This run uses the IHP SG13G2 PDK with a modified .lib file. The gates' delay, capacitance and power values were changed, so the results differ from those of the original IHP SG13G2. The other PDK files (.lef, .gds, wire RC) are unchanged.

### config.mk
export PLATFORM = ihp-sg13g2
export DESIGN_NAME = dpy_scan_multi
export DESIGN_NICKNAME = d
export VERILOG_FILES = /design/src/rtl/dpy_pkg.sv /design/src/rtl/dpy_decode.sv /design/src/rtl/dpy_scan_multi.sv
export SDC_FILE = /design/constraint.sdc
export NUM_CORES = 1
export LEC_CHECK = 0
export BUFFER_PORTS_ARGS = -buffer_cell sg13g2_buf_2
export CORE_MARGIN = 20
export CORE_UTILIZATION = 60
export DETAILED_ROUTE_END_ITERATION = 8
export LIB_FILES = /design/modified/sg13g2_stdcell_typ_1p20V_25C.lib
export PLACE_DENSITY = 0.87
export SYNTH_ARGS = -nofsm -noshare
export SYNTH_HDL_FRONTEND = slang
export SYNTH_HIERARCHICAL = 1
export SYNTH_SLANG_ARGS = --single-unit
### constraint.sdc
create_clock -name clk -period 3.5 [get_ports clk]
set_input_delay 0.35 -clock clk [delete_from_list [all_inputs] [get_ports clk]]
set_output_delay 0.35 -clock clk [all_outputs]
set_load 0.03 [all_outputs]
### src/rtl/dpy_pkg.sv
// Shared types and helpers for the multiplexed 7-segment scanner:
// scan states, the hex segment table and leading-zero detection.
package dpy_pkg;

    typedef enum logic {
        SHOW  = 1'b0,
        BLANK = 1'b1
    } scan_state_t;

    localparam int MAX_DIGITS = 16;

    // Index = nibble value, bits = gfedcba, active-high.
    localparam logic [6:0] SEG_TABLE [16] = '{
        7'h3F, 7'h06, 7'h5B, 7'h4F, 7'h66, 7'h6D, 7'h7D, 7'h07,
        7'h7F, 7'h6F, 7'h77, 7'h7C, 7'h39, 7'h5E, 7'h79, 7'h71
    };

    function automatic logic [6:0] seg_of(input logic [3:0] nibble);
        return SEG_TABLE[nibble];
    endfunction

    // Highest digit index holding a non-zero nibble; 0 when every nibble is zero.
    function automatic logic [3:0] lz_top(input logic [4*MAX_DIGITS-1:0] num);
        logic [3:0] h;
        h = 4'd0;
        for (int i = 0; i < MAX_DIGITS; i++) begin
            if (num[4*i +: 4] != 4'h0) h = 4'(i);
        end
        return h;
    endfunction

endpackage

### src/rtl/dpy_decode.sv
// Nibble to 7-segment (gfedcba, active-high) lookup.
module dpy_decode
    import dpy_pkg::*;
(
    input  logic [3:0] i_nibble,
    output logic [6:0] o_seg
);

    assign o_seg = seg_of(i_nibble);

endmodule

### src/rtl/dpy_scan_multi.sv
// Multiplexed hex 7-segment scanner with frame snapshot, dead time, PWM,
// digit mask and leading-zero blanking. Define DPY_BLINK_EN to add per-digit blink.
module dpy_scan_multi
    import dpy_pkg::*;
#(
    parameter int NUM_DIGITS    = 8,
    parameter int SCAN_INTERVAL = 10_000,
    parameter int BLANK_CYCLES  = 100,
    parameter int BRIGHT_W      = 4
`ifdef DPY_BLINK_EN
    ,
    parameter int BLINK_FRAMES  = 32
`endif
) (
    input  logic                    clk,
    input  logic                    rst,
    input  logic [4*NUM_DIGITS-1:0] number,
    input  logic [NUM_DIGITS-1:0]   dp,
    input  logic [NUM_DIGITS-1:0]   digit_en,
    input  logic [BRIGHT_W-1:0]     brightness,
    input  logic                    lz_blank,
`ifdef DPY_BLINK_EN
    input  logic [NUM_DIGITS-1:0]   blink,
`endif
    output logic [NUM_DIGITS-1:0]   digit,
    output logic [7:0]              segment,
    output logic                    frame_start
);

    localparam int IDX_W   = $clog2(NUM_DIGITS);
    localparam int CNT_MAX = (SCAN_INTERVAL > BLANK_CYCLES) ? SCAN_INTERVAL : BLANK_CYCLES;
    localparam int CNT_W   = $clog2(CNT_MAX + 1);

    scan_state_t             r_state;
    logic [IDX_W-1:0]        r_idx;
    logic [CNT_W-1:0]        r_cnt;
    logic [BRIGHT_W-1:0]     r_pwm;
    logic [4*NUM_DIGITS-1:0] r_num;
    logic [NUM_DIGITS-1:0]   r_dp;
    logic                    r_lz;
    logic [NUM_DIGITS-1:0]   r_digit;
    logic [7:0]              r_segment;
    logic                    r_frame_start;

    scan_state_t             w_state_next;
    logic [IDX_W-1:0]        w_idx_next;
    logic [IDX_W-1:0]        w_idx_inc;
    logic [CNT_W-1:0]        w_cnt_next;
    logic                    w_frame_entry;
    logic [3:0]              w_nib;
    logic [6:0]              w_seg;
    logic [3:0]              w_lz_top;
    logic                    w_lz_hide;
    logic                    w_pwm_on;
    logic                    w_blink_dark;
    logic                    w_lit;

    assign w_idx_inc = (r_idx == IDX_W'(NUM_DIGITS - 1)) ? '0 : r_idx + 1'b1;

    // A frame begins on whichever edge enters SHOW with idx 0.
    always_comb begin
        w_state_next  = r_state;
        w_idx_next    = r_idx;
        w_cnt_next    = r_cnt + 1'b1;
        w_frame_entry = 1'b0;
        case (r_state)
            SHOW: begin
                if (r_cnt == CNT_W'(SCAN_INTERVAL - 1)) begin
                    w_cnt_next = '0;
                    w_idx_next = w_idx_inc;
                    if (BLANK_CYCLES == 0) begin
                        w_state_next  = SHOW;
                        w_frame_entry = (w_idx_inc == '0);
                    end else begin
                        w_state_next = BLANK;
                    end
                end
            end
            BLANK: begin
                if (BLANK_CYCLES == 0 || r_cnt == CNT_W'(BLANK_CYCLES - 1)) begin
                    w_cnt_next    = '0;
                    w_state_next  = SHOW;
                    w_frame_entry = (r_idx == '0);
                end
            end
            default: begin
                w_state_next = BLANK;
                w_cnt_next   = '0;
            end
        endcase
    end

    assign w_nib = r_num[{r_idx, 2'b00} +: 4];

    dpy_decode u_decode (
        .i_nibble (w_nib),
        .o_seg    (w_seg)
    );

    assign w_lz_top  = lz_top((4*MAX_DIGITS)'(r_num));
    assign w_lz_hide = r_lz && (32'(r_idx) > 32'(w_lz_top));
    assign w_pwm_on  = (brightness == '1) || (r_pwm < brightness);

`ifdef DPY_BLINK_EN
    localparam int FC_W = $clog2(BLINK_FRAMES + 1);

    logic [NUM_DIGITS-1:0] r_blink;
    logic [FC_W-1:0]       r_fcnt;
    logic                  r_phase;

    // Phase flips once BLINK_FRAMES whole frames have been shown.
    always_ff @(posedge clk or posedge rst) begin
        if (rst) begin
            r_blink <= '0;
            r_fcnt  <= '0;
            r_phase <= 1'b0;
        end else if (w_frame_entry) begin
            r_blink <= blink;
            if (r_fcnt == FC_W'(BLINK_FRAMES)) begin
                r_phase <= ~r_phase;
                r_fcnt  <= FC_W'(1);
            end else begin
                r_fcnt  <= r_fcnt + 1'b1;
            end
        end
    end

    assign w_blink_dark = r_phase && r_blink[r_idx];
`else
    assign w_blink_dark = 1'b0;
`endif

    assign w_lit = (r_state == SHOW) && digit_en[r_idx] && w_pwm_on && !w_blink_dark;

    always_ff @(posedge clk or posedge rst) begin
        if (rst) begin
            r_state       <= BLANK;
            r_idx         <= '0;
            r_cnt         <= '0;
            r_pwm         <= '0;
            r_num         <= '0;
            r_dp          <= '0;
            r_lz          <= 1'b0;
            r_digit       <= '0;
            r_segment     <= '0;
            r_frame_start <= 1'b0;
        end else begin
            r_state       <= w_state_next;
            r_idx         <= w_idx_next;
            r_cnt         <= w_cnt_next;
            r_pwm         <= r_pwm + 1'b1;
            r_frame_start <= w_frame_entry;
            if (w_frame_entry) begin
                r_num <= number;
                r_dp  <= dp;
                r_lz  <= lz_blank;
            end
            r_digit   <= w_lit ? (NUM_DIGITS'(1) << r_idx) : '0;
            r_segment <= w_lit ? {r_dp[r_idx], (w_lz_hide ? 7'h00 : w_seg)} : 8'h00;
        end
    end

    assign digit       = r_digit;
    assign segment     = r_segment;
    assign frame_start = r_frame_start;

endmodule
### ihp-sg13g2_excerpts/config.mk
# From ihp-sg13g2/config.mk (excerpt)
# A value set with ?= is a default, which the design's own settings replace.
export DONT_USE_CELLS += \
sg13g2_lgcp_1 \
sg13g2_sighold \
sg13g2_slgcp_1 \
sg13g2_dfrbp_2
export IO_PLACER_V ?= Metal2
export IO_PLACER_H ?= Metal3
export MIN_ROUTING_LAYER    ?= Metal2
export MAX_ROUTING_LAYER    ?= Metal5
### ihp-sg13g2_excerpts/tech.lef
# From ihp-sg13g2/lef/sg13g2_tech.lef (excerpt)
LAYER Metal2
  TYPE ROUTING ;
  DIRECTION VERTICAL ;
  PITCH 0.48 ;
  WIDTH 0.20 ;
END Metal2
LAYER Metal3
  TYPE ROUTING ;
  DIRECTION HORIZONTAL ;
  PITCH 0.42 ;
  WIDTH 0.20 ;
END Metal3
LAYER Metal4
  TYPE ROUTING ;
  DIRECTION VERTICAL ;
  PITCH 0.48 ;
  WIDTH 0.20 ;
END Metal4
LAYER Metal5
  TYPE ROUTING ;
  DIRECTION HORIZONTAL ;
  PITCH 0.42 ;
  WIDTH 0.20 ;
END Metal5
# From ihp-sg13g2/lef/sg13g2_stdcell.lef (excerpt)
SITE CoreSite
  CLASS CORE ;
  SIZE 0.48 BY 3.78 ;
END CoreSite
### ihp-sg13g2_excerpts/setRC.tcl
# From ihp-sg13g2/setRC.tcl (excerpt)
# kohm/um and pF/um, for estimates until the routed wires are extracted.
set_layer_rc -layer Metal2 -resistance 2.53519E-03 -capacitance 1.69121E-04
set_layer_rc -layer Metal3 -resistance 1.54329E-03 -capacitance 1.82832E-04
set_layer_rc -layer Metal4 -resistance 6.31424E-04 -capacitance 1.66454E-04
set_layer_rc -layer Metal5 -resistance 6.84051E-04 -capacitance 8.57431E-05
set_wire_rc -signal -resistance 2.07259E-03 -capacitance 1.73072E-04
set_wire_rc -clock -resistance 2.48603E-03 -capacitance 1.44812E-04
### ihp-sg13g2_excerpts/modified/cells.lib
/* Modified .lib (not the original IHP SG13G2 values) */
/* An excerpt, not the whole library; the values are the modified ones that the flow read. Cells:
   for some kinds of gate, the type with the most instances after synthesis of the first run. Some
   cells of the worst setup path after layout of the first run are included. Some of that path's
   arcs have their delay table, with only the index points near the path's slews and loads. Of an
   arc's conditions, only those that set its delay on the path are kept. Further tables are
   examples, with their first few index points only. Everything else is left out. */
/* /design/modified/sg13g2_stdcell_typ_1p20V_25C.lib (modified) */
library (sg13g2_stdcell_typ_1p20V_25C) {
  delay_model : table_lookup;
  capacitive_load_unit (1,pf);
  leakage_power_unit : "1pW";
  time_unit : "1ns";
  voltage_unit : "1V";
  input_threshold_pct_fall : 50;
  input_threshold_pct_rise : 50;
  nom_voltage : 1.2;
  output_threshold_pct_fall : 50;
  output_threshold_pct_rise : 50;
  slew_lower_threshold_pct_fall : 20;
  slew_lower_threshold_pct_rise : 20;
  slew_upper_threshold_pct_fall : 80;
  slew_upper_threshold_pct_rise : 80;
  power_lut_template (POWER_7x7ds1) {
    variable_1 : input_transition_time;
    variable_2 : total_output_net_capacitance;
  }
  lu_table_template (TIMING_DELAY_7x7ds1) {
    variable_1 : input_net_transition;
    variable_2 : total_output_net_capacitance;
  }
  power_lut_template (passive_POWER_7x1ds1) {
    variable_1 : input_transition_time;
  }
  cell (sg13g2_a22oi_1) {
    area : 10.8486;
    cell_leakage_power : 194.411;
    pin (Y) {
      direction : "output";
      function : "!((A1*A2)+(B1*B2))";
      max_capacitance : 0.3;
      timing () {
        related_pin : "A1";
        timing_sense : negative_unate;
        timing_type : combinational;
        cell_rise (TIMING_DELAY_7x7ds1) {
          index_1 ("0.0186, 0.0966");
          index_2 ("0.001, 0.0234, 0.039");
          values ( \
            "0.0708386, 0.24307, 0.361221", \
            "0.107457, 0.286701, 0.40534" \
          );
        }
      }
    }
    pin (A1) {
      direction : "input";
      capacitance : 0.00294843;
      rise_capacitance : 0.00292654;
      fall_capacitance : 0.00297032;
    }
    pin (A2) {
      direction : "input";
      capacitance : 0.00294091;
      rise_capacitance : 0.00298971;
      fall_capacitance : 0.00289211;
    }
    pin (B1) {
      direction : "input";
      capacitance : 0.00288598;
      rise_capacitance : 0.0030163;
      fall_capacitance : 0.00275567;
    }
    pin (B2) {
      direction : "input";
      capacitance : 0.00286462;
      rise_capacitance : 0.00292485;
      fall_capacitance : 0.0028044;
    }
  }
  cell (sg13g2_and3_1) {
    area : 12.7008;
    cell_leakage_power : 350.522;
    pin (X) {
      direction : "output";
      function : "(A*B*C)";
      max_capacitance : 0.3;
      timing () {
        related_pin : "A";
        timing_sense : positive_unate;
        timing_type : combinational;
        cell_rise (TIMING_DELAY_7x7ds1) {
          index_1 ("0.0186, 0.0966");
          index_2 ("0.001, 0.0234");
          values ( \
            "0.131255, 0.241642", \
            "0.177682, 0.288814" \
          );
        }
      }
    }
    pin (A) {
      direction : "input";
      capacitance : 0.00197786;
      rise_capacitance : 0.00197231;
      fall_capacitance : 0.00198341;
    }
    pin (B) {
      direction : "input";
      capacitance : 0.00196124;
      rise_capacitance : 0.00199409;
      fall_capacitance : 0.00192839;
    }
    pin (C) {
      direction : "input";
      capacitance : 0.00196753;
      rise_capacitance : 0.00200976;
      fall_capacitance : 0.00192531;
    }
  }
  cell (sg13g2_buf_1) {
    area : 7.2576;
    pin (X) {
      direction : "output";
      function : "A";
      max_capacitance : 0.3;
      timing () {
        related_pin : "A";
        timing_sense : positive_unate;
        timing_type : combinational;
        cell_rise (TIMING_DELAY_7x7ds1) {
          index_1 ("0.0186, 0.0966, 0.174, 0.3294");
          index_2 ("0.0234, 0.039");
          values ( \
            "0.100324, 0.138235", \
            "0.129828, 0.167801", \
            "0.148578, 0.186478", \
            "0.176352, 0.214182" \
          );
        }
      }
    }
    pin (A) {
      direction : "input";
      capacitance : 0.00176544;
      rise_capacitance : 0.00178833;
      fall_capacitance : 0.00174256;
    }
  }
  cell (sg13g2_buf_8) {
    area : 23.5872;
    cell_leakage_power : 907.424;
    pin (X) {
      direction : "output";
      function : "A";
      max_capacitance : 2.4;
    }
    pin (A) {
      direction : "input";
      capacitance : 0.00668131;
      rise_capacitance : 0.0067929;
      fall_capacitance : 0.00656972;
    }
  }
  cell (sg13g2_dfrbpq_1) {
    area : 48.9888;
    cell_leakage_power : 964.875;
    pin (Q) {
      direction : "output";
      function : "IQ";
      max_capacitance : 0.3;
      timing () {
        related_pin : "CLK";
        timing_sense : non_unate;
        timing_type : rising_edge;
        cell_rise (TIMING_DELAY_7x7ds1) {
          index_1 ("0.0186, 0.0966");
          index_2 ("0.0234, 0.039");
          values ( \
            "0.194969, 0.233087", \
            "0.228538, 0.266758" \
          );
        }
      }
    }
    pin (CLK) {
      direction : "input";
      capacitance : 0.00252041;
      rise_capacitance : 0.00270211;
      fall_capacitance : 0.00230842;
      internal_power () {
        rise_power (passive_POWER_7x1ds1) {
          index_1 ("0.0186, 0.0966");
          values ( \
            "0.00762229, 0.00735574" \
          );
        }
      }
    }
    pin (D) {
      direction : "input";
      capacitance : 0.00129185;
      rise_capacitance : 0.00128267;
      fall_capacitance : 0.00130105;
    }
    pin (RESET_B) {
      direction : "input";
      capacitance : 0.00462886;
      rise_capacitance : 0.0046379;
      fall_capacitance : 0.00462133;
    }
    ff (IQ,IQN) {
      clear : "RESET_B'";
      clocked_on : "CLK";
      next_state : "D";
    }
  }
  cell (sg13g2_inv_1) {
    area : 5.4432;
    cell_leakage_power : 154.358;
    pin (Y) {
      direction : "output";
      function : "!(A)";
      max_capacitance : 0.3;
      timing () {
        related_pin : "A";
        timing_sense : negative_unate;
        timing_type : combinational;
        cell_rise (TIMING_DELAY_7x7ds1) {
          index_1 ("0.0186, 0.0966, 0.174");
          index_2 ("0.001, 0.0234");
          values ( \
            "0.0269398, 0.111215", \
            "0.0521818, 0.166866", \
            "0.0647917, 0.210949" \
          );
        }
      }
    }
    pin (A) {
      direction : "input";
      capacitance : 0.00266673;
      rise_capacitance : 0.00271486;
      fall_capacitance : 0.00261861;
    }
  }
  cell (sg13g2_mux2_1) {
    area : 18.144;
    cell_leakage_power : 344.875;
    pin (X) {
      direction : "output";
      function : "(!S*A0)+(S*A1)";
      max_capacitance : 0.3;
      timing () {
        related_pin : "S";
        timing_sense : negative_unate;
        timing_type : combinational;
        when : "(A0 * !A1)";
        cell_fall (TIMING_DELAY_7x7ds1) {
          index_1 ("0.0966, 0.174");
          index_2 ("0.001, 0.0234");
          values ( \
            "0.21671, 0.299876", \
            "0.243515, 0.326533" \
          );
        }
      }
      internal_power () {
        related_pin : "S";
        rise_power (POWER_7x7ds1) {
          index_1 ("0.0186, 0.0966, 0.174");
          index_2 ("0.001, 0.0234");
          values ( \
            "0.00635374, 0.00662016", \
            "0.0062898, 0.00654271", \
            "0.00626796, 0.00647131" \
          );
        }
      }
    }
    pin (A0) {
      direction : "input";
      capacitance : 0.00244688;
      rise_capacitance : 0.00248425;
      fall_capacitance : 0.00240951;
    }
    pin (A1) {
      direction : "input";
      capacitance : 0.00253846;
      rise_capacitance : 0.00257567;
      fall_capacitance : 0.00250124;
    }
    pin (S) {
      direction : "input";
      capacitance : 0.00444427;
      rise_capacitance : 0.004485;
      fall_capacitance : 0.00440355;
    }
  }
  cell (sg13g2_nand3_1) {
    area : 9.072;
    cell_leakage_power : 199.653;
    pin (Y) {
      direction : "output";
      function : "!(A*B*C)";
      max_capacitance : 0.3;
    }
    pin (A) {
      direction : "input";
      capacitance : 0.0025342;
      rise_capacitance : 0.00256585;
      fall_capacitance : 0.00250254;
    }
    pin (B) {
      direction : "input";
      capacitance : 0.00264835;
      rise_capacitance : 0.00274112;
      fall_capacitance : 0.00255558;
    }
    pin (C) {
      direction : "input";
      capacitance : 0.00262167;
      rise_capacitance : 0.00272822;
      fall_capacitance : 0.00251512;
    }
  }
  cell (sg13g2_nand4_1) {
    area : 10.8864;
    pin (Y) {
      direction : "output";
      function : "!(A*B*C*D)";
      max_capacitance : 0.3;
      timing () {
        related_pin : "D";
        timing_sense : negative_unate;
        timing_type : combinational;
        cell_fall (TIMING_DELAY_7x7ds1) {
          index_1 ("0.0966, 0.174");
          index_2 ("0.001, 0.0234, 0.039");
          values ( \
            "0.17951, 0.478475, 0.681277", \
            "0.208725, 0.517169, 0.720859" \
          );
        }
      }
    }
    pin (A) {
      direction : "input";
      capacitance : 0.00252651;
      rise_capacitance : 0.00255417;
      fall_capacitance : 0.00249883;
    }
    pin (B) {
      direction : "input";
      capacitance : 0.0026491;
      rise_capacitance : 0.00273414;
      fall_capacitance : 0.00256405;
    }
    pin (C) {
      direction : "input";
      capacitance : 0.00266558;
      rise_capacitance : 0.00276181;
      fall_capacitance : 0.00256935;
    }
    pin (D) {
      direction : "input";
      capacitance : 0.00263942;
      rise_capacitance : 0.00274672;
      fall_capacitance : 0.00253213;
    }
  }
  cell (sg13g2_nor2_1) {
    area : 7.2576;
    cell_leakage_power : 209.796;
    pin (Y) {
      direction : "output";
      function : "!(A+B)";
      max_capacitance : 0.3;
    }
    pin (A) {
      direction : "input";
      capacitance : 0.00316231;
      rise_capacitance : 0.00313267;
      fall_capacitance : 0.00319195;
    }
    pin (B) {
      direction : "input";
      capacitance : 0.00303582;
      rise_capacitance : 0.00311248;
      fall_capacitance : 0.00295915;
    }
  }
  cell (sg13g2_nor4_2) {
    area : 21.7728;
    pin (Y) {
      direction : "output";
      function : "!(A+B+C+D)";
      max_capacitance : 0.6;
      timing () {
        related_pin : "C";
        timing_sense : negative_unate;
        timing_type : combinational;
        cell_rise (TIMING_DELAY_7x7ds1) {
          index_1 ("0.0186, 0.0966, 0.174");
          index_2 ("0.001, 0.0468");
          values ( \
            "0.08783, 0.351846", \
            "0.110558, 0.376924", \
            "0.125837, 0.40024" \
          );
        }
      }
    }
    pin (A) {
      direction : "input";
      capacitance : 0.00598924;
      rise_capacitance : 0.00592004;
      fall_capacitance : 0.00605842;
    }
    pin (B) {
      direction : "input";
      capacitance : 0.00594585;
      rise_capacitance : 0.0059278;
      fall_capacitance : 0.00596388;
    }
    pin (C) {
      direction : "input";
      capacitance : 0.00589894;
      rise_capacitance : 0.00592816;
      fall_capacitance : 0.00586973;
    }
    pin (D) {
      direction : "input";
      capacitance : 0.00575533;
      rise_capacitance : 0.00594743;
      fall_capacitance : 0.00556323;
    }
  }
  cell (sg13g2_o21ai_1) {
    area : 9.072;
    cell_leakage_power : 248.214;
    pin (Y) {
      direction : "output";
      function : "!((A1+A2)*B1)";
      max_capacitance : 0.3;
      timing () {
        related_pin : "A1";
        timing_sense : negative_unate;
        timing_type : combinational;
        cell_rise (TIMING_DELAY_7x7ds1) {
          index_1 ("0.0186, 0.0966");
          index_2 ("0.001, 0.0234");
          values ( \
            "0.0715204, 0.239281", \
            "0.102023, 0.273954" \
          );
        }
      }
    }
    pin (A1) {
      direction : "input";
      capacitance : 0.00377614;
      rise_capacitance : 0.00387988;
      fall_capacitance : 0.00367239;
    }
    pin (A2) {
      direction : "input";
      capacitance : 0.00374147;
      rise_capacitance : 0.00395084;
      fall_capacitance : 0.0035321;
    }
    pin (B1) {
      direction : "input";
      capacitance : 0.00359479;
      rise_capacitance : 0.00369557;
      fall_capacitance : 0.003494;
    }
  }
  cell (sg13g2_or4_1) {
    area : 14.5152;
    cell_leakage_power : 250.7;
    pin (X) {
      direction : "output";
      function : "(A+B+C+D)";
      max_capacitance : 0.3;
      timing () {
        related_pin : "A";
        timing_sense : positive_unate;
        timing_type : combinational;
        cell_rise (TIMING_DELAY_7x7ds1) {
          index_1 ("0.0186, 0.0966, 0.174");
          index_2 ("0.001, 0.0234");
          values ( \
            "0.0992985, 0.201671", \
            "0.162626, 0.264773", \
            "0.206387, 0.310349" \
          );
        }
      }
    }
    pin (A) {
      direction : "input";
      capacitance : 0.00256197;
      rise_capacitance : 0.00257501;
      fall_capacitance : 0.00254893;
    }
    pin (B) {
      direction : "input";
      capacitance : 0.00247218;
      rise_capacitance : 0.00250693;
      fall_capacitance : 0.00243744;
    }
    pin (C) {
      direction : "input";
      capacitance : 0.00243975;
      rise_capacitance : 0.00249022;
      fall_capacitance : 0.00238929;
    }
    pin (D) {
      direction : "input";
      capacitance : 0.00235847;
      rise_capacitance : 0.0024617;
      fall_capacitance : 0.00225523;
    }
  }
  cell (sg13g2_xnor2_1) {
    area : 14.5152;
    cell_leakage_power : 327.209;
    pin (Y) {
      direction : "output";
      function : "!(A^B)";
      max_capacitance : 0.3;
      timing () {
        related_pin : "A";
        timing_sense : non_unate;
        timing_type : combinational;
        cell_rise (TIMING_DELAY_7x7ds1) {
          index_1 ("0.0186, 0.0966");
          index_2 ("0.001, 0.0234, 0.039");
          values ( \
            "0.0652753, 0.223698, 0.331616", \
            "0.0983254, 0.2623, 0.370655" \
          );
        }
      }
      internal_power () {
        related_pin : "B";
        rise_power (POWER_7x7ds1) {
          index_1 ("0.0186, 0.0966, 0.174");
          index_2 ("0.001, 0.0234, 0.039");
          values ( \
            "0.00596599, 0.0059412, 0.00580585", \
            "0.0057131, 0.00583134, 0.00580261", \
            "0.00571729, 0.0058418, 0.00580055" \
          );
        }
      }
    }
    pin (A) {
      direction : "input";
      capacitance : 0.00601532;
      rise_capacitance : 0.00605083;
      fall_capacitance : 0.0059798;
    }
    pin (B) {
      direction : "input";
      capacitance : 0.00544449;
      rise_capacitance : 0.00546728;
      fall_capacitance : 0.0054217;
    }
  }
}
The following results are with the modified .lib, not the original.
======== Word level (Yosys, flattened, before mapping) ========
Memory sizes are Yosys's and may differ from the RTL's.
Index checks and enable logic that the tools add are counted.
cells by class
  $add $sub $neg .......................... 3
  muxes and demuxes ....................... 25
  bitwise logic cells ..................... 2
  reductions and logical operators ........ 13
  order comparisons ....................... 4
  equal/unequal tests ..................... 4
  shift-type cells ........................ 2
operators with widths
  kind                                                                          count
  32-bit by 6-bit indexed part select with 4-bit output                         1
  14-bit 2-to-1 mux                                                             2
  14-bit case mux with 2 select lines                                           1
  4-bit nonzero test                                                            7
  4-bit 2-to-1 mux                                                              6
  7-bit 2-to-1 mux                                                              3
  8-bit 2-to-1 mux                                                              2
  14-bit by 1-bit adder with 14-bit output, second input constant               1
  14-bit == test, second input constant                                         1
  14-bit by 7-bit == test with 1-bit output, second input constant              1
  1-bit by 3-bit left shift with 8-bit output, first input constant             1
  1-bit 2-to-1 mux                                                              7
  1-bit binary-select mux with 3-bit select                                     2
  5-bit greater-or-equal comparator, second input constant                      1
  4-bit inverter with 5-bit output                                              1
  4-bit by 1-bit adder with 4-bit output, second input constant                 1
  4-bit == test, second input constant                                          1
  3-bit by 4-bit greater-than comparator with 1-bit output                      1
  3-bit by 4-bit less-than comparator with 1-bit output, second input constant  1
  4-bit less-than comparator                                                    1
  3-bit by 1-bit adder with 3-bit output, second input constant                 1
  3-bit == test, second input constant                                          1
  1-bit logical AND                                                             3
  3-bit zero test                                                               1
  5 further kinds                                                               5
word-level totals
  memory bits (read-only) ................. 112
  output and inout port bits .............. 17
  bits in registers ....................... 80
  memories ................................ 1
memory list
  memory           depth  bits a word  rd ports  clocked after memory_dff  write ports  RTL line       source
  (no name shown)  16     7            1         0                         0            dpy_pkg.sv:19  return SEG_TABLE[nibble];

======== Logic depth before layout (Yosys ltp) ========
Gate-level depths: netlist of the first run.
  depth in word-level cells ............... 12
  depth in mapped cells ................... 10
  gate-level depth less buffers ........... 6

======== Modules after synthesis ========
The synthesis of the first run kept the hierarchy.
modules (own cells, without submodules)
  module          cells each  times used  area an instance (sq um)  seq. area each (sq um)
  dpy_scan_multi  279         1           6704.2                    3919.1
  dpy_decode      33          1           379.0                     0.0

======== Worst setup path before layout of the first run ========
OpenSTA, ideal clock, no wires.
  kind .................................... reg-to-reg
  start point ............................. reg r_idx[0]
  end point ............................... reg r_segment[3], in the netlist segment[3]
  arrival time ............................ 1.624 ns
  clock period less this slack ............ 1.733 ns
  setup slack ............................. 1.767 ns
  setup time .............................. 0.109 ns
  data required time ...................... 3.391 ns
  stages on the path, launching flop included .. 11
  path through ............................ dfrbpq_1 -> buf_4 -> buf_2 -> buf_1 -> mux4_1 -> mux2_1 -> buf_16 -> and2_1 -> a21o_1 -> a21oi_2 -> and3_1
between the ends
  longest elaborated chain between the ends .. 7
  elaborated cells between the ends (all ways) .. 13
  those cells by class .................... 1 x order compare; 1 x shift; 6 x mux; 1 x bitwise; 3 x reduce/logical; 1 x memory
RTL lines
  what                                                    RTL line               source
  start: declaration                                      dpy_scan_multi.sv:35   logic [IDX_W-1:0] r_idx;
  start signal: assignment                                dpy_scan_multi.sv:149  r_idx <= w_idx_next;
  32-bit by 6-bit indexed part select with 4-bit output   dpy_scan_multi.sv:93   assign w_nib = r_num[{r_idx, 2'b00} +: 4];
  via w_nib[2]                                            dpy_scan_multi.sv:50   logic [3:0] w_nib;
  4-bit inverter with 5-bit output (implied by the code)  dpy_pkg.sv:19
  memory 16 x 7 bit                                       n/a
  7-bit 2-to-1 mux (implied by the code) (2 in a row)     dpy_pkg.sv:19
  via w_seg[3]                                            dpy_scan_multi.sv:51   logic [6:0] w_seg;
  7-bit 2-to-1 mux                                        dpy_scan_multi.sv:159  r_segment <= w_lit ? {r_dp[r_idx], (w_lz_hide ? 7'h00 : w_seg)} : 8'h00;
  8-bit 2-to-1 mux                                        dpy_scan_multi.sv:159
  end signal: assignment                                  dpy_scan_multi.sv:159
  end: declaration                                        dpy_scan_multi.sv:42   logic [7:0] r_segment;
The timed path passes the listed nets, and every way through them passes these cells. The select of a mux whose other input is x is not followed.
A chain may end at the register's enable or synchronous reset.

======== Final worst setup path of the first run ========
  start point ............................. reg r_cnt[0]
  end point ............................... reg r_lz
between the ends
  longest elaborated chain between the ends .. 3
RTL lines
  what                                       RTL line               source
  start: declaration                         dpy_scan_multi.sv:36   logic [CNT_W-1:0] r_cnt;
  start signal: assignment                   dpy_scan_multi.sv:150  r_cnt <= w_cnt_next;
  14-bit by 7-bit == test with 1-bit output  dpy_scan_multi.sv:80   if (BLANK_CYCLES == 0 || r_cnt == CNT_W'(BLANK_CYCLES - 1)) begin
  1-bit 2-to-1 mux                           dpy_scan_multi.sv:80
  1-bit 2-to-1 mux                           dpy_scan_multi.sv:66   case (r_state)
  end signal: assignment                     dpy_scan_multi.sv:156  r_lz <= lz_blank;
  end: declaration                           dpy_scan_multi.sv:40   logic r_lz;
Every way passes these cells.

======== Cells and area after synthesis of the first run, for the excerpt's cell types ========
cells by type
  cell type                      count  area of all instances (sq um)
  dfrbpq_1                       80     3919.1
  mux2_1                         46     834.6
  nor2_1                         18     130.6
  inv_1                          18     98.0
  xnor2_1                        13     188.7
  nand3_1                        11     99.8
  o21ai_1                        9      81.6
  and3_1                         7      88.9
  buf_8                          6      141.5
  a22oi_1                        6      65.1
  nor4_2                         4      87.1
  buf_1                          4      29.0
  or4_1                          3      43.5
  nand4_1                        3      32.7
  types not in the excerpt (22)  84     1242.9
  all cells                      312    7083.2

======== Slew, load and delay along the final worst setup path of the first run ========
With extracted wires. A load is pins plus wire; the timer also models wire resistance, so a delay can differ from the table's value at that load.
launch
  kind .................................... reg-to-reg
  clock arrival at the launching flip-flop .. 0.2550 ns
arc by arc
  cell type  pins      edges         input wire delay (ns)  slew at the input (ns)  load (pF)  arc delay (ns)
  dfrbpq_1   CLK -> Q  rise -> rise  0.0000                 0.0246                  0.0242     0.1993
  nand2_2    A -> Y    rise -> fall  0.0003                 0.0916                  0.0217     0.1673
  nor4_2     C -> Y    fall -> rise  0.0002                 0.1386                  0.0039     0.1358
  nand4_1    D -> Y    rise -> fall  0.0000                 0.1020                  0.0084     0.2799
  nor4_2     D -> Y    fall -> rise  0.0001                 0.2187                  0.0212     0.2333
  buf_1      A -> X    rise -> rise  0.0004                 0.2353                  0.0372     0.1927
  buf_1      A -> X    rise -> rise  0.0005                 0.1372                  0.0241     0.1413
  buf_1      A -> X    rise -> rise  0.0003                 0.0914                  0.0318     0.1482
  buf_1      A -> X    rise -> rise  0.0003                 0.1178                  0.0371     0.1679
  mux2_1     S -> X    rise -> fall  0.0006                 0.1363                  0.0035     0.2398
end of the path
  arrival time ............................ 2.1632 ns
  data required time ...................... 3.6484 ns
  setup slack ............................. 1.4852 ns

The following results are with the modified .lib, not the original.
==> key figures, run 1 <==
Drt
  • Initial DRC count: about 210
  • Wire per inst: slightly below 30 um
  • Drt drc: 0
  • Drt via density: 6.53
  • Post-DRT Antenna Nets: 0
  • Final WL: between 10,000 and 15,000 um
  • DRT Pass-1 Iters: 4
  • Vias: 2,712

CTS
  • Hold_buf cts: 0
  • CTS Buf Count: 17
  • Post-CTS Setup Bufs: 0
  • Clk pin slew, worst setup/hold paths: around 0.03 ns
  • Clock Sinks: 80
  • Longest Clk Path Bufs: 2
  • Htree depth: 4
  • Resized cells post-CTS: 0
  • CTS Root Cell: buf_4
  • CTS tree: done
  • Clock latency at the later pin of the worst-skew pair: 0.26 ns

Min path
  • Hold Crit Depth: 1
  • Hold_sp: r_pwm[3]
  • Worst Hold Endpoint: r_pwm[3]
  • Hold WC Path Type: flop to flop

Floorplan
  • # rows: 28
  • Initial Util: 0.617
  • I/O pins: 72
  • Die H: 149 um
  • Core Area: about 11,000 sq um
  • Die width: 149 um
  • Well Taps: 0
  • Die area: about 22,000 sq um

Critical path
  • Crit-path cells: nand2_2 -> nor4_2 -> nand4_1 -> nor4_2 -> buf_1 -> buf_1 -> buf_1 -> buf_1 -> mux2_1
  • CP required: about 3.7 ns
  • Family with the most delay on the worst path: simple AND/OR/NAND/NOR gates
  • Nature of the critical path startpoint: flop
  • Worst path max stage delay: 0.28 ns
  • Buf+Inv Stages, Crit Path: 4
  • Critical Path AT: 2.16 ns
  • R2R Path Start: r_cnt[0]
  • R2R cell count: 9
  • R2R setup slack: approximately 1.5 ns
  • Critical Path Most Common Cell: buf_1
  • Crit-path slowest cell: nand4_1
  • Crit Path Max Fanout: 8
  • Worst reg2reg path endpoint: r_lz
  • Crit path kind: flop to flop
  • Critical Path End Type: flop

Synthesis
  • Cells after synthesis: 312
  • Post-synthesis sequential area ratio: 0.553
  • Post-synthesis register bit count: 80
  • Mean Syn Cell Area: 22.7 sq um
  • Synth area leaders: dfrbpq_1, mux2_1, mux4_1
  • Cell Area, Synth: 7080 sq um
  • Synth top area share: 0.553
  • Largest area contributor in the netlist: dfrbpq_1
  • Syn_nets: 367
  • Ys Warns: 4
  • Netlist cell types: 36

Timing
  • Final period utilization: 0.576
  • TNS Setup: 0 ns
  • Max-slew violations: 0
  • Slew @ Worst Pin: between 0.4 and 0.5 ns
  • RSZ-0062 raised after global routing: no
  • Final setup fails: 0
  • Clock Skew: 0.00359 ns
  • Max frequency: 496 MHz
  • Min Tclk post-route: 2.01 ns
  • Final-report hold violation count: 0
  • Slew headroom: 0.810
  • Max-fanout violation count: 1

GRT
  • Total track usage: 0.0800
  • Vias in the first global route: 2,841
  • Largest net degree at the start of global routing: 17
  • Initial antenna violation count: 0
  • First-pass GRT wire length: 19,300 um
  • Gr ovfl total: 0

Cells and area
  • Multi-input logic area: between 2000 and 3000 sq um
  • Filler instances: 490
  • FF/Latch Area: 3920 sq um
  • ANT cells: 0
  • Share of layout cells above drive strength 1: 0.239
  • Layout Nets: 472
  • Area grow syn2layout: 14.1%
  • Post-layout util: 0.704

Flow run
  • Max Cap Viol: 0

Place
  • DP HPWL: between 9000 and 10,000 um
  • Gpl congestion: 0.520
  • IO buf count: 71

Outcome
  • Status: finished with violations
  • Failing checks: fanout limit

Power and ir drop
  • Total power per unit cell area: between 150 and 200 nW/um^2
  • Lkg Pwr: a little over 400 nW
  • Maximum vdd drop: 1.21 mV
==> routing by layer <==
metal / vias up / wire length (um) / global-route usage
Metal1: 1408 / - / -
Metal5: - / 0 / 0
Metal3: 60 / 5380 / 0.123
Metal4: 0 / 297 / 0
Metal2: 1244 / 6610 / 0.207
==> how the worst max path moves through the flow <==
stage | slack [ns] | from | to | cells past startpoint
2_1_floorplan | 1.35 | rst | digit[0] | 1
3_3_place_gp | 1.62 | r_cnt[0] | r_num[28] | 9
3_5_place_dp | 1.47 | r_cnt[0] | r_num[30] | 9
4_1_cts | 1.47 | r_cnt[0] | r_lz | 9
5_1_grt | 1.25 | r_cnt[1] | r_num[31] | 9
6_report | 1.49 | r_cnt[0] | r_lz | 9
==> through the flow <==
stage	instance area (sq um)	total power [W]	instances	worst slack, ns	hold slack (ns)
floorplan	7080	0.000870	312	1.35	0.247
global placement	7690	0.000887	398	1.62	0.262
detailed placement	7690	0.000888	398	1.47	0.263
CTS	8080	0.00131	415	1.47	0.269
global route	8080	0.00134	415	1.25	0.257
finish	8080	0.00130	415	1.49	0.274
==> cells in the final DEF, fill, tap and decap left out <==
cell / netlist / layout
o21ai_1: 9 / 9
mux2_1: 46 / 46
nand3_1: 11 / 11
buf_8: 6 / 16
mux4_1: 11 / 11
inv_1: 18 / 18
a21o_1: 4 / 4
nand2_1: 10 / 10
nor3_1: 11 / 11
a21oi_1: 3 / 3
nor2b_1: 2 / 2
mux2_2: 1 / 1
nand2_2: 3 / 3
nor4_2: 4 / 4
a22oi_1: 6 / 6
a21oi_2: 1 / 1
or3_1: 1 / 1
dfrbpq_1: 80 / 80
and4_1: 1 / 1
or2_1: 2 / 2
nand2b_2: 2 / 2
xnor2_1: 13 / 13
and3_1: 7 / 7
xor2_1: 7 / 7
and2_1: 2 / 2
or4_1: 3 / 3
nor2_1: 18 / 18
nand2b_1: 3 / 3
a221oi_1: 4 / 4
nand3b_1: 1 / 1
nand4_1: 3 / 3
nor4_1: 10 / 10
buf_4: 1 / 1
buf_2: 3 / 71
buf_1: 4 / 30
==> cells in the mapped netlist <==
cell	instances
a21o_1	4
a21oi_1	3
a21oi_2	1
a221oi_1	4
a22oi_1	6
and2_1	2
and3_1	7
and4_1	1
buf_1	4
buf_16	1
buf_2	3
buf_4	1
buf_8	6
dfrbpq_1	80
inv_1	18
mux2_1	46
mux2_2	1
mux4_1	11
nand2_1	10
nand2_2	3
nand2b_1	3
nand2b_2	2
nand3_1	11
nand3b_1	1
nand4_1	3
nor2_1	18
nor2b_1	2
nor3_1	11
nor4_1	10
nor4_2	4
o21ai_1	9
or2_1	2
or3_1	1
or4_1	3
xnor2_1	13
xor2_1	7
==> registers in the layout (all words and copies together) (netlist names) <==
signal       flops
digit            8
frame_start      1
r_cnt           14
r_dp             8
r_idx            3
r_lz             1
r_num           32
r_pwm            4
r_state          1
segment          8
==> area by class of cell <==
class | count | share of cell area
inverters | 18 | 0.0121
multi-input cells | 199 | 0.348
flip-flops and latches | 80 | 0.485
repair buffers | 101 | 0.107
clock buffers | 17 | 0.0485
==> power by group <==
group	switching, W	internal [W]
Combinational	0.0000186	0.0000125
Sequential	0	0.000850
Clock	0.000195	0.000218
Total	0.000214	0.00108
==> cells by family (layout without fill, tap and decap cells) <==
family	count (synthesis)	after routing	synth area share
muxes	58	58	0.180
and+or+nand+nor	94	94	0.134
buffers and inverters	33	136	0.0502
xor gates and xnor gates	20	20	0.0410
DFF	80	80	0.553
AOI/OAI and AO/OA	27	27	0.0420
Note: power is estimated with default switching activity, not from simulation.
==> run 2, diff against run 1 <==
Settings changed: ABC_AREA set to 1, CORE_UTILIZATION 60 to 56, PLACE_DENSITY 0.87 to 0.81.
Clock period 3.5 ns to 1.9 ns, I/O delays scaled along.
The following results are with the modified .lib, not the original.
==> run 2 against run 1 <==
- the flow still finishes with violations (fanout limit)
- design area up 3.2%
- sequential share of layout area fell by 1.5 points
- clock power is 86% higher
- fmax grew 17%
- clock skew up 0.00066 ns
- via count up 14%
- global-route usage fell by 0.43 points
- combinational power grew 83%
- worst setup slack got worse by 1.3 ns
- register-to-register slack got worse by 1.3 ns
- critical endpoint is now segment[1]
- highest routed layer is now Metal5
==> key figures, run 2 <==
Synthesis
  • Post-synthesis register bit count: 80
  • Ys Warns: 4
  • Synth area leaders: dfrbpq_1, mux2_1, nor2_1
  • Cell Area, Synth: 7180 sq um
  • Post-synthesis sequential area ratio: 0.546
  • Mean Syn Cell Area: 17.9 sq um
  • Most frequent cells after synthesis: dfrbpq_1, inv_1, nor2_1, mux2_1, nor3_1
  • Synth Flop Type: dfrbpq_1
  • Largest area contributor in the netlist: dfrbpq_1
  • Cells after synthesis: 401
  • Syn_nets: 456
  • Most frequent cell after synthesis: dfrbpq_1
  • Netlist cell types: 31
  • Synth top area share: 0.546

Critical path
  • Critical Path End Type: flop
  • Crit Path Max Fanout: 7
  • Crit path kind: flop to flop
  • Nature of the critical path startpoint: flop
  • CP required: 2.03 ns
  • Critical Path AT: 1.86 ns

Drt
  • Drt drc: 0
  • Vias: ~3,100
  • Metal3 routed WL: about 5700 um
  • Metal2 wire length: 6750 um
  • Initial DRC count: 145
  • Post-DRT Antenna Nets: 0
  • Final WL: 12,800 um
  • Drt via density: ~6.0
  • DR WL Metal4: ~340 um
  • DRT Pass-1 Iters: 4
  • Wire per inst: 24.8 um

Timing
  • Min Tclk post-route: 1.73 ns
  • Slew @ Worst Pin: 0.285 ns
  • Max-slew violations: 0
  • Final period utilization: 0.910
  • WHS: 0.127 ns
  • Clock Skew: 0.00424 ns
  • Slew headroom: 0.886
  • Final setup fails: 0
  • Max frequency: roughly 580 MHz
  • PnR worst setup slack: 0.171 ns
  • Final-report hold violation count: 0
  • Max-fanout violation count: 1

Outcome
  • Status: finished with violations
  • Failing checks: fanout limit

Floorplan
  • Die width: ~150 um
  • Core Area: roughly 12,000 sq um
  • Die H: 153 um
  • Die area: 23,500 sq um
  • Initial Util: 0.581
  • I/O pins: 72
  • # rows: 29
  • Well Taps: 0

Place
  • IO buf count: 71
  • DP HPWL: slightly above 10,000 um
  • Post-Place Worst Slack: 0.115 ns
  • Gpl congestion: 0.526
  • Dpl cells: 499

GRT
  • Initial antenna violation count: 0
  • Gr ovfl total: 0
  • Largest net degree at the start of global routing: 17
  • Total track usage: 0.0757
  • First-pass GRT wire length: approximately 20,000 um
  • Vias in the first global route: 3,188

Cells and area
  • Max FFs per register: 32
  • Largest Register: r_num
  • Regs by FF count: r_num (32), r_cnt (14)
  • Most frequent cells in the layout: dfrbpq_1, buf_2, inv_1
  • Layout Nets: approximately 570
  • ANT cells: 0
  • Filler instances: 589
  • Post-layout util: 0.675
  • Area grow syn2layout: 16.1%
  • Share of layout cells above drive strength 1: 0.250
  • Non-Filler Instances: 516
  • Commonest non-fill, non-tap cell in the layout: dfrbpq_1

Min path
  • Hold WC Path Type: input pin to flop

CTS
  • Clk pin slew, worst setup/hold paths: roughly 0.03 ns
  • Clock latency at the later pin of the worst-skew pair: 0.26 ns
  • Htree depth: 4
  • CTS Root Cell: buf_4
  • CTS tree: done
  • Clock Sinks: 80
  • CTS Buf Count: 17
  • Longest Clk Path Bufs: 2
  • Post-CTS Setup Bufs: 0

Power and ir drop
  • Total power per unit cell area: 287 nW/um^2
  • Lkg Pwr: approximately 480 nW
  • Maximum vdd drop: 4.01 mV

Flow run
  • Max Cap Viol: 0
## run 2: per-stage QoR
step	cell area, sq um	power (W)	TNS (ns)
6_report	8340	0.00240	0
3_5_place_dp	7940	0.00164	0
3_3_place_gp	7940	0.00163	0
5_1_grt	8340	0.00247	-0.0404
4_1_cts	8330	0.00242	0
2_1_floorplan	7190	0.00160	0
## run 2: logic make-up after synthesis
family                 synth area share
AO/OA/AOI/OAI                    0.0653
buffers and inverters            0.0861
AND/OR/NAND/NOR                   0.189
XOR/XNOR                         0.0101
flip-flops                        0.546
multiplexers                      0.104
## run 2: final cells by class
| cell class | count | area [sq um] | share of cell area |
|---|---|---|---|
| Clock buffer | 17 | 392 | 0.0470 |
| Inverter | 70 | 423 | 0.0507 |
| Multi-Input combinational cell | 236 | 2650 | 0.318 |
| Sequential cell | 80 | 3920 | 0.470 |
| Timing Repair Buffer | 113 | 958 | 0.115 |
## run 2: per-layer routing
metal,share of wire,GRT usage
Metal2,0.53,0.188
Metal3,0.45,0.122
Metal4,0.027,0.000194
Metal5,0.000078,0
## run 2: what timing repair did
action                     4_1_cts  5_1_grt
gates resized for setup          0        4
hold buffers                     0        0
setup endpoints to repair        0        7
## run 2: worst max-delay path, stage by stage, from the launching register on
cell,delay (ns)
dfrbpq_1,0.22
inv_1,0.11
nor2_2,0.12
buf_1,0.15
a22oi_1,0.10
and2_1,0.16
a22oi_1,0.13
buf_2,0.14
inv_4,0.05
nor2_2,0.08
nor3_1,0.05
nor2_1,0.06
nor2_1,0.04
inv_1,0.04
inv_1,0.04
nor4_1,0.12
## run 2: path summary, 6_finish.rpt
path / end / cells after the start / start / slack [ns]
worst max-delay path: segment[1] / 15 / r_idx[1] / 0.17
worst min-delay path: r_num[19] / 2 / number[19] / 0.13
worst max register to register: segment[1] / 15 / r_idx[1] / 0.17
worst min register to register: r_pwm[0] / 1 / r_pwm[0] / 0.24
max in group asynchronous: segment[0] / 5 / rst / 1.15
min in group asynchronous: r_idx[1] / 2 / rst / 0.20
## run 2: where the power goes
group	internal, W	total (W)	switching (W)
Clock	0.000402	0.000772	0.000369
Combinational	0.0000234	0.0000572	0.0000337
Sequential	0.00157	0.00157	0
